<file path="src/rtl/sram_byte_stream.sv">
// Byte-wide streaming port onto a single 1rw SRAM macro. A command-loaded byte pointer
// selects word and lane; reads land in a held output register two edges after issue.
module sram_byte_stream #(
    parameter int WORD_BYTES = 4,
    parameter int ADDR_W     = 9
) (
    input  logic                    clk,
    input  logic                    rst_n,
    input  logic                    ena,
    input  logic [7:0]              ui_in,
    input  logic [7:0]              uio_in,
    output logic [7:0]              uo_out,
    output logic [7:0]              uio_out,
    output logic [7:0]              uio_oe,
    output logic                    ram_clk0,
    output logic                    ram_csb0,
    output logic                    ram_web0,
    output logic [WORD_BYTES-1:0]   ram_wmask0,
    output logic [ADDR_W-1:0]       ram_addr0,
    output logic [8*WORD_BYTES-1:0] ram_din0,
    input  logic [8*WORD_BYTES-1:0] ram_dout0
);
    localparam int LANE_W = $clog2(WORD_BYTES);
    localparam int SEL_W  = (LANE_W > 0) ? LANE_W : 1;
    localparam int PTR_W  = ADDR_W + LANE_W;

    localparam logic [1:0] CMD_RD = 2'b00;
    localparam logic [1:0] CMD_WR = 2'b01;
    localparam logic [1:0] CMD_LO = 2'b10;

    logic [PTR_W-1:0] ptr_q, ptr_d;
    logic [SEL_W-1:0] sel_q, sel_d;
    logic [7:0]       data_q, data_d;
    logic             rd_pend_q, rd_pend_d;

    logic [1:0]       cmd;
    logic             issue;
    logic [SEL_W-1:0] lane;
    logic [7:0]       rd_byte;
    logic             unused_bits;

    assign cmd         = ui_in[7:6];
    // rst_n gates issue so the array is never selected while reset is held
    assign issue       = ui_in[5] & ena & rst_n;
    assign unused_bits = ^ui_in[3:0];

    generate
        if (LANE_W > 0) begin : g_lane
            assign lane = ptr_q[LANE_W-1:0];
        end else begin : g_no_lane
            assign lane = '0;
        end
    endgenerate

    assign ram_clk0  = clk;
    assign ram_addr0 = ptr_q[PTR_W-1 -: ADDR_W];
    assign ram_din0  = {WORD_BYTES{uio_in}};
    assign uo_out    = data_q;
    assign uio_out   = 8'h00;
    assign uio_oe    = 8'h00;

    always_comb begin
        rd_byte = 8'h00;
        for (int i = 0; i < WORD_BYTES; i++) begin
            if (sel_q == SEL_W'(i)) rd_byte = ram_dout0[8*i +: 8];
        end
    end

    always_comb begin
        ram_csb0   = 1'b1;
        ram_web0   = 1'b1;
        ram_wmask0 = '0;
        ptr_d      = ptr_q;
        sel_d      = sel_q;
        rd_pend_d  = 1'b0;
        // a capture pending from the previous edge completes whatever is issued now
        data_d     = rd_pend_q ? rd_byte : data_q;
        if (issue) begin
            case (cmd)
                CMD_RD: begin
                    ram_csb0  = 1'b0;
                    sel_d     = lane;
                    rd_pend_d = 1'b1;
                    if (ui_in[4]) ptr_d = ptr_q + PTR_W'(1);
                end
                CMD_WR: begin
                    ram_csb0   = 1'b0;
                    ram_web0   = 1'b0;
                    ram_wmask0 = WORD_BYTES'(1) << lane;
                    if (ui_in[4]) ptr_d = ptr_q + PTR_W'(1);
                end
                CMD_LO: ptr_d[7:0] = uio_in;
                default: ptr_d[PTR_W-1:8] = uio_in[PTR_W-9:0];
            endcase
        end
    end

    always_ff @(posedge clk or negedge rst_n) begin
        if (!rst_n) begin
            ptr_q     <= '0;
            sel_q     <= '0;
            data_q    <= 8'h00;
            rd_pend_q <= 1'b0;
        end else begin
            ptr_q     <= ptr_d;
            sel_q     <= sel_d;
            data_q    <= data_d;
            rd_pend_q <= rd_pend_d;
        end
    end

endmodule

</file>
<file path="config.mk">
export PLATFORM = asap7
export DESIGN_NAME = sram_byte_stream
export DESIGN_NICKNAME = d
export VERILOG_FILES = /design/src/rtl/sram_byte_stream.sv
export SDC_FILE = /design/constraint.sdc
export NUM_CORES = 1
export LEC_CHECK = 0
export BUFFER_PORTS_ARGS = -buffer_cell BUFx2_ASAP7_75t_R
export CORE_MARGIN = 1
export CORE_UTILIZATION = 42
export CORNER = TC
export DETAILED_ROUTE_END_ITERATION = 8
export PLACE_DENSITY_LB_ADDON = 0.08
export SYNTH_ARGS = -nofsm -noshare
export SYNTH_HDL_FRONTEND = slang
export SYNTH_SLANG_ARGS = --single-unit
</file>
<file path="constraint.sdc">
# times in ps, capacitances in fF
create_clock -name clk -period 250 [get_ports clk]
set_input_delay 50 -clock clk [delete_from_list [all_inputs] [get_ports clk]]
set_output_delay 50 -clock clk [all_outputs]
set_load 5 [all_outputs]
</file>
After elaboration in Yosys (flattened, before gate mapping)
Cells that the tools add are included.
Widths: inputs -> output; s select.
- word-level logic and storage cells: 38
- input bits: 51
- register bits after elaboration: 22
- equality and inequality tests: 6
- reductions and logical operators: 7
- bitwise logic cells: 3
- multiplexer cells: 15
- shifts and indexed selects: 1
- add/sub/neg operators: 1
- operator list (operator ; count):
    $mux 8 ; 4
    $pmux 8 s2 ; 1
    $add 11x1->11 const B ; 1
    $mux 11 ; 1
    $mux 4 ; 2
    $eq 2x2->1 const B ; 3
    $mux 1 ; 6
    $pmux 3 s2 ; 1
    $reduce_and 3->1 ; 2
    $eq 2x1->1 const B ; 2
    $logic_not 2->1 ; 2
    $shl 1x2->4 const A ; 1
    $and 1x1->1 ; 2
    $ne 2x1->1 const B ; 1
    $reduce_and 2->1 ; 1
    $reduce_bool 2->1 ; 1
    $reduce_or 2->1 ; 1
    $not 1->1 ; 1

Longest topological paths before layout
Gate-level depths: netlist (run 1).
- word-level depth: 5
- depth in mapped cells: 6
- depth with buffers taken out: 4

==> results of run 1 <==
## worst max-delay path: cells and delay by family, from the launching register on
kind | cells | cell delay (ps)
simple gates | 1 | 28
flops | 1 | 76
buf+inv | 3 | 58
## placed cells by master, fill, tap and decap left out, types with 6 or more instances in the layout
master | synthesis | layout
OA21x2 | 13 | 13
NAND2x1 | 12 | 12
TIEHIx1 | 1 | 22
OAI22x1 | 8 | 8
OR3x1 | 8 | 8
AO221x1 | 9 | 9
TIELOx1 | 1 | 16
OA211x2 | 10 | 10
BUFx3 | 2 | 29
AO21x1 | 16 | 16
OAI21x1 | 7 | 7
DFFASRHQNx1 | 22 | 22
BUFx2 | 65 | 100
BUFx6f | 3 | 6
INVx1 | 32 | 30
AND2x2 | 13 | 13
## area by class of cell
cell class,count,share of cell area (%)
tie,38,4.44
multi-input combinational,124,35.5
sequential,22,22.3
timing repair buffer,131,27.8
clock buffer,5,1.36
tap,60,4.67
inverter,33,4.01
## flip-flops by register name, summed over array words and instances, names as in the netlist
signal / count
ptr_q: 11
rd_pend_q: 1
sel_q: 2
uo_out: 8
## metal layers
metal | wire length [µm] | up-vias | track usage [%]
M7 | 0 | - | 0
M1 | - | 960 | -
M2 | 257 | 1271 | 16.7
M5 | 62 | 0 | 4.63
M4 | 76 | 68 | 2.96
M3 | 295 | 174 | 15.0
M6 | 0 | 0 | 0
## report_power, final
group | internal, mW | switching [mW]
sequential | 0.130 | 0.0195
combinational | 0.137 | 0.170
clock | 0.0351 | 0.0453
## what timing repair did
item | CTS | global route
resized for setup | 14 | 1
pin swaps | 0 | 6
endpoints found under the setup margin | 5 | 11
setup buffers | 6 | 6
## through the flow
step	hold WS, ps	cell area [µm²]	setup slack, ps	instances	util [%]
floorplan	28.8	30.1	0.211	287	-
global placement	71.2	35.6	8.20	397	54.0
detailed placement	72.4	35.6	7.44	397	54.0
CTS	15.3	36.9	-10.9	407	55.8
global route	15.2	37.4	-18.6	413	56.7
finish	12.8	37.4	-11.5	413	56.7
## worst max-delay path by stage
stage / from / slack, ps / end / depth (start not counted)
floorplan: ui_in[7] / 0.2 / ram_wmask0[0] / 5
global placement: ui_in[5] / 8 / ram_wmask0[0] / 5
detailed placement: ui_in[5] / 7 / ram_wmask0[0] / 5
CTS: ptr_q[0]$_DFFE_PN0P_ / -11 / ram_wmask0[1] / 4
global route: ptr_q[0]$_DFFE_PN0P_ / -19 / ram_wmask0[1] / 4
finish: ptr_q[0]$_DFFE_PN0P_ / -11 / ram_wmask0[1] / 4
## kinds of logic (layout without fill, tap and decap cells)
logic type / Yosys count / after routing / share of synthesized area, %
other: 2 / 38 / 0.307
buffers and inverters: 103 / 169 / 24.0
AO/OA/AOI/OAI: 70 / 70 / 28.9
flip-flops: 22 / 22 / 29.3
AND/OR/NAND/NOR: 54 / 54 / 17.5
==> metrics.txt, run 1 <==
outcome complete, but fails checks; failing checks negative setup slack; Pwr per Cell Area 14300 mW/mm²; setup TNS -39.6 ps; crit-path max FO 4; CTS tree done; Worst Skew roughly 5.4 ps; Die Y 10.2 µm; path depth of the worst reg2reg path 6; share of layout cells above drive strength 1 54.1%; count of pins over their slew limit 0; GPL Wtd Cong approximately 0.56; setup ws final -11.5 ps; vias per cell 5.99; min Tclk post-route 261 ps; Setup crit start kind flop; Design Power 536 µW; Leakage 29.0 nW; largest net degree at the start of global routing 24; H-tree depth 1; drt initial violations 63; Hold Violations, Final 0; clock slew at reported path FFs 43 ps; Seq/Total Area, Yosys 29.3%; clock tree root driver cell BUFx2; Cell variety after synth 29; Setup crit end kind primary output; Starting Density 43.1%; GRT Total Usage 7.97%; FP Rows 30; area leader, netlist DFFASRHQNx1; total gr overflow 0; Via Count 2473; die area 105 µm²; drt first pass iters 4; CP required about 200 ps; area of the multi-input gates 13.3 µm²; Slew headroom between 70% and 80%; crit path kind flop to primary output; Mean Syn Cell Area roughly 0.11 µm²; worst-skew pair later-pin latency about 50 ps; WP data arrival approximately 210 ps; vias in the first global route between 2000 and 2500; worst slew pin tran between 80 and 90 ps; top cell type's share of synthesized area 29.3%; Die X approximately 10 µm; count leader, synth BUFx2; # setup viols final 5; CP max stage cell DFFASRHQNx1; CP peak stage delay about 76 ps; Max Cap Viol 0; post-synthesis cell area 28.5 µm²; VDD IR max roughly 3.2 mV; Hold Crit Class primary input to async pin; asr flop ratio synth 100%; synth top area cells DFFASRHQNx1 29%, BUFx2 17%, AO21x1 4.9%; final wirelength approximately 690 µm; yosys warns 1; fin nets 405; Synth Instances 251; Hold-fix buffers, CTS 0; reg-to-reg slack, setup -3 ps; CTS buffer count 3; core outline area 66.0 µm²; Layout area overhead 31.5%; DRC 0; ANT nets after route 0; Reg area ~8.3 µm²; reg2reg end ptr_q[8]$_DFFE_PN0P_; # IOs 123; Seq cells post-synth 22; Port Buf Inserts 102; CP Cell Sequence BUFx3 > INVx2 > AND3x2 > BUFx6f; Critical R2R Launch ptr_q[0]$_DFFE_PN0P_; Final period util 105%; RSZ-0062 raised after global routing true; first-pass GRT wire length approximately 1.1 mm; top post-synthesis cells by count 65 x BUFx2, 32 x INVx1, 22 x DFFASRHQNx1; prevailing post-synth register cell DFFASRHQNx1; WL/cell about 1.7 µm; filler instances approximately 400; Fmax 3820 MHz; HPWL after DPL 556 µm; # diodes 0; Clock Path Buffers 2
Power figures use the tool's default switching activity.
==> inputs of run 2 (changes only) <==
==> constraint.sdc (replaced) <==
# times in ps, capacitances in fF
create_clock -name clk -period 250 [get_ports clk]
set_input_delay 12.5 -clock clk [delete_from_list [all_inputs] [get_ports clk]]
set_output_delay 12.5 -clock clk [all_outputs]
set_load 5 [all_outputs]
==> metrics.txt, run 2 (same netlist as run 1, synthesis figures left out) <==
path depth of the worst reg2reg path 4 (-2); Hold Crit Class primary input to flop; FP Rows 30 (unchanged); ANT nets after route 0 (unchanged); CP Cell Sequence OR4x2 > OR5x1 > OAI22x1 > AO22x2; Pwr per Cell Area 13900 mW/mm² (-2.7%); # diodes 0 (unchanged); commonest non-fill, non-tap cell in the layout BUFx2; Largest register FFs 11 (unchanged); CTS tree done; Slew headroom 70.0% (-4.3 points); Design Power 517 µW (-3.4%); Port Buf Inserts 102 (unchanged); worst-skew pair later-pin latency 50 ps (about the same); vias in the first global route 2498 (+2.5%); RSZ-0062 raised after global routing false; Clock Path Buffers 2 (unchanged); Die Y 10.2 µm (unchanged); count of pins over their slew limit 0 (unchanged); final wirelength 685 µm (-0.87%); # IOs 123 (unchanged); HPWL after DPL 558 µm (+0.40%); setup ws final 6.80 ps (+18.3 ps); CP max stage cell DFFASRHQNx1; worst path bufs/invs 0 (-3); GRT Total Usage 7.99% (+0.020 points); CP required 290 ps (+90 ps); Via Count 2493 (+0.81%); H-tree depth 1 (unchanged); Hold Violations, Final 0 (unchanged); outcome completed; GPL Wtd Cong 0.538 (-3.9%); first-pass GRT wire length 1.07 mm (+0.66%); die area 105 µm² (unchanged); Final period util 97.3% (-7.3 points); pre-CTS WS 10.7 ps (+3.22 ps); VDD IR max 2.82 mV (-11%); min Tclk post-route 243 ps (-18.3 ps); Stages on worst setup path 4 (unchanged); Crit path max-delay family simple AND/OR/NAND/NOR gates; vias per cell 5.96 (-0.40%); WL/cell 1.64 µm (-2.1%); largest net degree at the start of global routing 24 (unchanged); setup TNS 0 ps (+39.6 ps); Max Cap Viol 0 (unchanged); CTS buffer count 3 (unchanged); Fmax 4110 MHz (+7.5%); crit path kind flop to flop; drt initial violations 49 (-22%); Starting Density 43.1% (unchanged); # setup viols final 0 (-5); crit-path max FO 7 (+3); filler instances 422 (+5.2%); Worst Skew 5.01 ps (-0.401 ps); clock slew at reported path FFs 43 ps (about the same); drt first pass iters 4 (unchanged); most frequent cells in the layout 120 x BUFx2, 32 x INVx1, 22 x DFFASRHQNx1, 22 x TIEHIx1, 20 x BUFx3; WP data arrival 283 ps (+72 ps); fin nets 410 (+1.2%); total gr overflow 0 (unchanged); share of layout cells above drive strength 1 53.1% (-1.0 points); DRC 0 (unchanged); CP peak stage delay 74 ps (about the same); Setup crit start kind flop; core outline area 66.0 µm² (unchanged); worst slew pin tran 95.8 ps (+13.6 ps); Setup crit end kind flop; Leakage 27.1 nW (-6.6%); Biggest register ptr_q; WHS Path Cells 4; Layout area overhead 30.5%; Die X 10.2 µm (unchanged); clock tree root driver cell BUFx2
-- run 2: tightest hold or removal path: stages --
cell and delay, ps:
BUFx2 19, NAND2x1 15, OAI21x1 9, AO22x2 20
-- run 2: through the flow --
stage               area, µm²  hold WS [ps]  util, %  instances
detailed placement       35.2          35.6     53.3        394
floorplan                30.0         -8.66        -        287
global placement         35.2          35.6     53.3        394
global route             37.1          2.81     56.2        418
CTS                      37.0          2.60     56.0        416
finish                   37.1          1.95     56.2        418
-- run 2: cell type report --
class | instances | area [µm²] | area share, %
multi-input cells | 124 | 13.2 | 35.6
repair buffers | 136 | 10.2 | 27.5
flip-flops and latches | 22 | 8.34 | 22.4
well taps | 60 | 1.75 | 4.71
tie cells | 38 | 1.66 | 4.47
inverters | 33 | 1.47 | 3.96
clock buffers | 5 | 0.496 | 1.33
-- run 2: final timing paths --
check	startpoint	endpoint	slack, ps
max in group asynchronous	rst_n	sel_q[0]$_DFFE_PN0P_	213
hold / removal	uio_in[1]	ptr_q[9]$_DFFE_PN0P_	2
setup reg to reg	ptr_q[3]$_DFFE_PN0P_	ptr_q[10]$_DFFE_PN0P_	7
hold reg to reg	ptr_q[2]$_DFFE_PN0P_	ptr_q[2]$_DFFE_PN0P_	63
setup / recovery	ptr_q[3]$_DFFE_PN0P_	ptr_q[10]$_DFFE_PN0P_	7
min in group asynchronous	rst_n	ptr_q[9]$_DFFE_PN0P_	7
-- run 2: repair_timing --
item	4_1_cts	5_1_grt
setup buffers	2	2
setup endpoints to repair	1	2
endpoints found under the hold margin	35	0
gates resized for setup	0	1
hold buffers	16	0
-- run 2: routing by layer --
metal	global-route usage, %	wire length, µm	vias up
M7	0	0	-
M6	0	0	0
M5	5.13	73	0
M4	3.25	90	69
M3	14.7	281	207
M2	16.5	240	1247
M1	-	-	970
-- run 2: power by group --
group,switching (mW),internal (mW)
Sequential,0.0235,0.130
Clock,0.0455,0.0332
Combinational,0.162,0.124
==> inputs of run 3 (changes only) <==
ABC_AREA = 1   (was default)
CORE_MARGIN = default   (was 1)
CORE_UTILIZATION = 43   (was 42)
==> metrics.txt, run 3 <==
outcome completed; area leader, netlist DFFASRHQNx1; Setup crit end kind primary output; vias per cell 5.51 (-7.6%); CP required 238 ps (-53 ps); ANT nets after route 0 (unchanged); post-layout instance area 39.1 µm² (+5.3%); M4 usage 2.43% (-0.81 points); synth top area cells DFFASRHQNx1 28%, BUFx2 15%, NAND2x1 9.2%; yosys warns 1 (unchanged); M3 Use GR 14.1% (-0.60 points); placed insts 399 (+1.3%); setup TNS 0 ps (unchanged); fin nets 429 (+4.6%); GRT Total Usage 7.63% (-0.36 points); DRT M2 WL 236 µm (-1.7%); vias in the first global route 2450 (-1.9%); Port Buf Inserts 102 (unchanged); count leader, synth BUFx2; Net Sw Power 265 µW (+15%); total gr overflow 0 (unchanged); Clock Path Buffers 2 (unchanged); largest net degree at the start of global routing 20 (-17%); crit-path max FO 5 (-2); prevailing post-synth register cell DFFASRHQNx1; FP Rows 30 (unchanged); crit path kind flop to primary output; # diodes 0 (unchanged); top post-synthesis cells by count 60 x BUFx2, 31 x NAND2x1, 26 x INVx1; worst-skew pair later-pin latency 50 ps (about the same); core outline area 66.5 µm² (+0.66%); Starting Density 44.4% (+1.3 points); Final period util 96.3% (-0.97 points); CTS resizes 0 (unchanged); count of pins over their slew limit 0 (unchanged); clock tree root driver cell BUFx2; worst slew pin tran 82.9 ps (-13.0 ps); min Tclk post-route 241 ps (-2.41 ps); Leakage 27.5 nW (+1.7%); Layout area overhead 32.5%; Die X 10.3 µm (+0.50%); most frequent cells in the layout 138 x BUFx2, 31 x NAND2x1, 26 x INVx1; asr flop ratio synth 100% (unchanged); Cell Area, Placed 36.2 µm² (+2.8%); commonest non-fill, non-tap cell in the layout BUFx2; RSZ-0062 raised after global routing false; CTS buffer count 3 (unchanged); VDD IR max 2.48 mV (-12%); WL/cell 1.50 µm (-8.5%); Comb pwr share 58.3% (+3.1 points); Synth Instances 255 (+1.6%); top cell type's share of synthesized area 28.3% (-1.0 points); Hold Violations, Final 0 (unchanged); Hold Crit Class primary input to flop; Max Cap Viol 0 (unchanged); drt initial violations 44 (-10%); Cell variety after synth 29 (unchanged); drt first pass iters 2 (-2); Routed M3 length 285 µm (+1.4%); Pint 295 µW (+2.9%); clock slew at reported path FFs 39 ps (-4 ps); WP data arrival 228 ps (-55 ps); DRC 0 (unchanged); Via Count 2409 (-3.4%); die area 106 µm² (+1.0%); # IOs 123 (unchanged); first-pass GRT wire length 1.07 mm (unchanged); HPWL after DPL 556 µm (-0.52%); Biggest register ptr_q; fin cells 437 (+4.5%); M4 WL 52 µm (-42%); Setup crit start kind flop; M2 global-route usage 15.3% (-1.2 points); Mean Syn Cell Area 0.116 µm² (+2.0%); Fmax 4150 MHz (+1.0%); share of layout cells above drive strength 1 47.5% (-5.6 points); # setup viols final 0 (unchanged); Largest register FFs 11 (unchanged); Worst Skew 5.05 ps (+0.0379 ps); Slew headroom 74.1% (+4.1 points); clock power share 13.8% (-1.4 points); Sequential Power Share 27.9% (-1.7 points); Seq/Total Area, Yosys 28.3% (-1.0 points); Most Crowded Layer GR M2; final wirelength 655 µm (-4.4%); CTS tree done; Seq cells post-synth 22 (unchanged); Die Y 10.3 µm (+0.50%); post-synthesis cell area 29.5 µm² (+3.6%); Pwr per Cell Area 14300 mW/mm² (+2.9%); GPL Wtd Cong 0.534 (-0.72%); sw frac 47.3% (+2.7 points); H-tree depth 1 (unchanged)
==> run 3: cell types whose count changed after synthesis, moves of 5 or more <==
cell     change
NAND2x1     +19
NOR2x1      +16
AOI21x1     +15
OA211x2     -10
AO221x1      -9
AND2x2       -7
AOI22x1      +7
OAI22x1      -7
AO21x1       -6
INVx1        -6
NAND3x1      +6
OAI21x1      +6
OR3x1        -6
BUFx2        -5
==> run 3: path summary, 6_finish.rpt <==
kind,start,to,slack (ps),cells past startpoint
max,ptr_q[1]$_DFFE_PN0P_,ram_wmask0[0],9,4
min,uio_in[6],ptr_q[6]$_DFFE_PN0P_,2,4
max reg2reg,ptr_q[4]$_DFFE_PN0P_,ptr_q[6]$_DFFE_PN0P_,18,6
min reg2reg,ptr_q[7]$_DFFE_PN0P_,ptr_q[7]$_DFFE_PN0P_,62,1
max in group asynchronous,rst_n,uo_out[4]$_DFFE_PN0P_,209,4
min in group asynchronous,rst_n,ptr_q[5]$_DFFE_PN0P_,2,4
==> run 3: final cells by class <==
class	instances	area [µm²]
flip-flops and latches	22	8.34
clock buffers	5	0.496
well taps	60	1.75
repair buffers	145	10.7
inverters	29	1.44
fillers	439	27.4
multi-input cells	138	14.7
tie cells	38	1.66
==> run 3: kinds of logic after synthesis <==
family	synth area share, %
AND/OR/NAND/NOR	25.2
flip-flops	28.3
XOR/XNOR	0.543
other	0.296
AO/OA/AOI/OAI	24.0
buffers and inverters	21.7
==> run 3: critical path: stages (launching register included) <==
cell and delay, ps:
DFFASRHQNx1 77, BUFx3 32, AND2x2 23, AND2x2 20, BUFx2 27
==> run 3: per-layer routing <==
metal  up-vias  part of all wire, %
M7           -                    0
M6           0                    0
M5           0                   12
M4          80                  7.9
M3         156                   44
M2        1210                   36
M1         963                    -
==> run 3: repair_timing <==
item	in CTS	in global routing
hold buffers	33	0
setup endpoints to repair	0	2
endpoints found under the hold margin	39	0
setup buffers	0	1
==> run 3: metrics by stage <==
stage,hold slack (ps),util [%],setup WS (ps),power (mW)
global placement,11.0,54.4,27.1,0.479
floorplan,-8.66,-,14.3,0.425
finish,1.58,58.8,9.22,0.560
CTS,0.149,58.7,1.79,0.563
global route,0.710,58.8,1.36,0.582
detailed placement,11.2,54.4,23.2,0.481
==> run 3: power groups by stage <==
stage | sequential (mW) | clock, mW | combinational [mW]
2_1_floorplan | 0.163 | 0.0141 | 0.248
3_3_place_gp | 0.160 | 0.0141 | 0.304
3_5_place_dp | 0.161 | 0.0141 | 0.305
4_1_cts | 0.157 | 0.0791 | 0.326
5_1_grt | 0.159 | 0.0811 | 0.342
6_report | 0.156 | 0.0775 | 0.326
